### config.mk
export PLATFORM = asap7
export DESIGN_NAME = fetch_sched
export DESIGN_NICKNAME = d
export VERILOG_FILES = /design/src/rtl/fetch_pkg.sv /design/src/rtl/instr_queue.sv /design/src/rtl/fetch_sched.sv
export SDC_FILE = /design/constraint.sdc
export NUM_CORES = 1
export LEC_CHECK = 0
export ABC_AREA = 1
export CAP_MARGIN = 10
export CORE_MARGIN = 3
export CORE_UTILIZATION = 55
export CORNER = TC
export DETAILED_ROUTE_END_ITERATION = 7
export DONT_BUFFER_PORTS = 1
export GPL_ROUTABILITY_DRIVEN = 0
export PLACE_DENSITY = 0.73
export SKIP_CTS_REPAIR_TIMING = 1
export SLEW_MARGIN = 40
export SYNTH_ARGS = -nofsm -noshare
export SYNTH_HDL_FRONTEND = slang
export SYNTH_SLANG_ARGS = --single-unit
### constraint.sdc
# times in ps, capacitances in fF
create_clock -name clk -period 450 [get_ports clk]
set_clock_uncertainty 10 [all_clocks]
set_input_delay 67.5 -clock clk [delete_from_list [all_inputs] [get_ports clk]]
set_output_delay 67.5 -clock clk [all_outputs]
set_load 3 [all_outputs]
### src/rtl/fetch_pkg.sv
// Shared constants, queue entry layout and pc arithmetic for the fetch scheduler.
package fetch_pkg;
    localparam int AW    = 5;
    localparam int DW    = 32;
    localparam int DEPTH = 4;
    localparam int PW    = $clog2(DEPTH);
    localparam int CW    = PW + 1;

    localparam logic [DW-1:0] NOP = 32'h00000000;

    typedef struct packed {
        logic [DW-1:0] ins;
        logic [AW-1:0] pc;
    } q_entry_t;

    // Word address arithmetic wraps modulo 2^AW.
    function automatic logic [AW-1:0] addr_inc(input logic [AW-1:0] a, input logic [1:0] k);
        return a + AW'(k);
    endfunction
endpackage

### src/rtl/instr_queue.sv
// Instruction queue: two write ports (in order, wr0 then wr1), one read port.
// flush empties the queue; pointers wrap naturally since DEPTH is a power of two.
module instr_queue
    import fetch_pkg::*;
(
    input  logic          clk,
    input  logic          rst_n,
    input  logic [1:0]    wr_n,
    input  q_entry_t      wr0,
    input  q_entry_t      wr1,
    input  logic          deq,
    input  logic          flush,
    output q_entry_t      head,
    output logic [CW-1:0] count
);
    q_entry_t        mem [DEPTH];
    logic [PW-1:0]   rd_ptr, wr_ptr, wr_ptr1;
    logic            deq_ok;

    assign head    = mem[rd_ptr];
    assign wr_ptr1 = wr_ptr + PW'(1);
    // Never pop an empty queue, whatever the caller drives.
    assign deq_ok  = deq && (count != '0);

    // Storage, pointers and occupancy; flush drops everything including writes.
    always_ff @(posedge clk) begin
        if (!rst_n) begin
            for (int i = 0; i < DEPTH; i++) mem[i] <= '{ins: NOP, pc: '0};
            rd_ptr <= '0;
            wr_ptr <= '0;
            count  <= '0;
        end else if (flush) begin
            rd_ptr <= '0;
            wr_ptr <= '0;
            count  <= '0;
        end else begin
            if (wr_n != 2'd0) mem[wr_ptr]  <= wr0;
            if (wr_n == 2'd2) mem[wr_ptr1] <= wr1;
            wr_ptr <= wr_ptr + PW'(wr_n);
            rd_ptr <= rd_ptr + PW'(deq_ok);
            count  <= count + CW'(wr_n) - CW'(deq_ok);
        end
    end
endmodule

### src/rtl/fetch_sched.sv
// Fetch scheduler: reads pc and pc+1 from a dual-port combinational memory,
// enqueues as many words as the queue has room for (based on the registered
// count), and flushes/reloads on a redirect from execute.
module fetch_sched
    import fetch_pkg::*;
(
    input  logic          clk,
    input  logic          rst_n,
    input  logic          fetch_en,
    output logic [AW-1:0] dir,
    output logic [AW-1:0] dir2,
    input  logic [DW-1:0] ins,
    input  logic [DW-1:0] ins2,
    input  logic          redirect,
    input  logic [AW-1:0] redirect_pc,
    output logic          out_valid,
    output logic [DW-1:0] out_ins,
    output logic [AW-1:0] out_pc,
    input  logic          out_ready
);
    logic [AW-1:0] pc;
    logic [CW-1:0] q_count, free;
    logic [1:0]    wr_n;
    logic          deq;
    q_entry_t      head;

    assign dir       = pc;
    assign dir2      = addr_inc(pc, 2'd1);
    assign out_valid = (q_count != '0);
    assign out_ins   = head.ins;
    assign out_pc    = head.pc;
    assign deq       = out_valid && out_ready;
    // A same-cycle dequeue does not free a slot for this cycle's fetch.
    assign free      = CW'(DEPTH) - q_count;

    // Number of fetched words to enqueue; redirect suppresses all writes.
    always_comb begin
        wr_n = 2'd0;
        if (fetch_en && !redirect) begin
            if (free >= CW'(2))      wr_n = 2'd2;
            else if (free == CW'(1)) wr_n = 2'd1;
        end
    end

    // pc advances by the number of words actually enqueued; redirect wins.
    always_ff @(posedge clk) begin
        if (!rst_n)        pc <= '0;
        else if (redirect) pc <= redirect_pc;
        else               pc <= addr_inc(pc, wr_n);
    end

    instr_queue u_q (
        .clk   (clk),
        .rst_n (rst_n),
        .wr_n  (wr_n),
        .wr0   ('{ins: ins,  pc: pc}),
        .wr1   ('{ins: ins2, pc: dir2}),
        .deq   (deq),
        .flush (redirect),
        .head  (head),
        .count (q_count)
    );
endmodule

==> qor.yml <==
sta:
  drv_slew: 0
  fin_crit_ps: 424
  tightest_slew_ps: 200
  hold_viol_final: 0
  fmax_mhz: 2360
  whs_ps: 2.43
  slew_headroom_pct: 37.5
  rsz0062_at_grt: "no"
  tns_ps: 0
  setup_slack_ps: 26.3
  setup_violations: 0
  finalCritPeriodShare_pct: 94.1
drt:
  wl_per_cell_um: 2.43
  first_pass_iters: 4
  drtIter0Drc: 143
  via_per_inst: 7.30
  drc: 0
  routed_wl_um: 3980
  ant_nets: 0
  num_vias: 12000
placement:
  post-place-cells: 1500
  dpl.hpwl_um: 2690
  io_buffers: 0
  dp_slack_ps: 62.0
logic_synthesis:
  synth.avg_cell_area_um2: 0.120
  yosysMostFrequentCell: "INVx1"
  ys_top_cells_by_area: "DFFHQNx1, NAND3x1, NAND2x1"
  synth_cell_type_count: 29
  syn_inst: 1441
  synth_top_area_cell: "DFFHQNx1"
  yosys_warnings: 1
  synthesis.area_um2: 173
  synth-async-reset-ratio_pct: 0
  synth-seq-cells: 160
  synth_nets: 1517
  synth-main-ff-cell: "DFFHQNx1"
  ys_top_cells_by_count: "INVx1, NAND2x1, DFFHQNx1"
  yosysSeqAreaShare_pct: 26.9
  synth_top_area_share_pct: 26.9
pwr:
  ir_drop_uv: 2080
  pwr-share-comb_pct: 19.0
  power.internal_mw: 0.718
  pwr-share-seq_pct: 43.8
  total_power_mw: 1.06
  swShare_pct: 32.2
  powerDensity_nw_per_um2: 5680
  clockPowerShare_pct: 37.2
  leakage_nw: 159
  p_sw_mw: 0.341
worst_setup_path:
  reg2reg_depth: 8
  worst_path_largest_cell_delay_ps: 86
  r2r-start: "u_q.count[1]"
  r2r_slack_ps: 26
  critPathCaptureType: "flop"
  start_kind: "flop"
  crit_path_end: "u_q.mem[1][34]"
  cpLargestDelayFamily: "buffers and inverters"
  cp.required_ps: 519
  crit_slowest_cell: "BUFx3"
  cp_cell_sequence: "INVx1 -> AND3x1 -> BUFx3 -> NOR2x2 -> BUFx3 -> AOI21x1 -> BUFx2 -> NAND2x1"
  worstSetupStartpoint: "u_q.count[1]"
  crit_cells: 8
  cpMostUsedCell: "BUFx3"
  critPathBufInv: 4
  critical_path_class: "flop to flop"
  cp.arrival_ps: 493
  cp_max_fo: 33
  r2r-end: "u_q.mem[1][34]"
grt:
  m2_usage_pct: 17.3
  grt_first_pass_wirelength_um: 5900
  grt_use_m4_pct: 3.77
  grt_overflow_total: 0
  grtUsagem3_pct: 16.7
  busiest_layer: "M2"
  grt.total_usage_pct: 8.28
  grt_pass1_vias: 10800
  grt_start_max_net_pins: 46
floorplanning:
  initial_utilization_pct: 56.6
  core-area_um2: 306
  io_pins: 122
  die_y_um: 23.8
  fp-row-count: 64
  die_area_um2: 564
  die_w_um: 23.8
final_layout:
  drive_gt1_share_pct: 14.8
  antenna_cells: 0
  instances_no_fill: 1641
  nNetsFinal: 1576
  syn_to_final_growth_pct: 7.62
clocking:
  cts_sinks: 160
  clk_latency_ps: 87
  htreeDepth: 4
  path_clk_slew_ps: 19
  cts-root-buf: "BUFx4"
  cts_buffer_depth: 2
  cts_tree: "built"
  cts_made_buffers: 17
status:
  status: "complete, no violations"
hold_path:
  hp-class: "input port to flop"
flow_run:
  cap_violations: 0
layer usage:
metal | wire (um) | vias to the layer above
M6 | 0 | 0
M1 | - | 4679
M3 | 1910 | 681
M5 | 179 | 0
M2 | 1410 | 6514
M7 | 0 | -
M4 | 491 | 108
area by class of cell:
type,instances,area (um^2)
clock inverter,13,2.23
multi-input combinational,932,107
fill,1656,120
tap,128,3.73
clock buffer,19,3.92
inverter,242,10.8
sequential,160,46.7
timing repair buffer,147,12.2
through the flow:
step / cell area (um^2) / utilization [%]
floorplan: 173 / -
global placement: 172 / 56.2
detailed placement: 172 / 56.2
CTS: 178 / 58.2
global route: 187 / 60.9
finish: 187 / 60.9
worst min-delay path, cell delays in order:
cell     delay (ps)
INVx1            11
NOR2x1           13
NOR2x1           10
NAND2x1           9
layout by cell type, fill, tap and decap left out, drive strengths merged, types with 10 or more instances in the layout:
cell type / netlist / layout
INV: 242 / 251
NAND2: 205 / 205
BUF: 107 / 166
DFFHQN: 160 / 160
NOR2: 160 / 160
NAND3: 155 / 155
AO21: 149 / 149
AOI21: 79 / 79
NOR3: 74 / 74
OAI21: 44 / 44
AOI211: 32 / 32
XOR2: 11 / 11
OA21: 10 / 10
sequential cells by signal, summed over array words and instances, names as in the netlist:
register / cells
dir: 5
u_q.count: 3
u_q.mem: 148
u_q.rd_ptr: 2
u_q.wr_ptr: 2
kinds of logic (layout without fill, tap and decap cells):
logic type	after synthesis	count (layout)	synth area share, %
XOR/XNOR	12	12	1.11
adder cells (fa/ha/maj)	2	2	0.236
AO/OA/AOI/OAI	315	315	19.7
flip-flops	160	160	26.9
AND/OR/NAND/NOR	603	603	40.7
buffers and inverters	349	421	11.4
power by group through the flow:
stage          clock, mW  combinational (mW)  sequential [mW]
6_report           0.394               0.202            0.464
4_1_cts            0.396               0.183            0.464
3_5_place_dp           0               0.182            0.479
3_3_place_gp           0               0.181            0.479
2_1_floorplan          0               0.169            0.476
5_1_grt            0.408               0.212            0.465
worst min-delay path by stage:
stage	start	endpoint	slack, ps	cells after the start
after detailed placement	u_q.mem[0][0]	u_q.mem[0][0]	42	1
after floorplan	u_q.mem[0][0]	u_q.mem[0][0]	40	1
after global routing	ins2[1]	u_q.mem[0][6]	0.4	4
final	ins2[1]	u_q.mem[0][6]	2	4
after CTS	rst_n	u_q.count[1]	-34	1
after global placement	u_q.mem[0][0]	u_q.mem[0][0]	41	1
(Power assumes the default switching activity.)
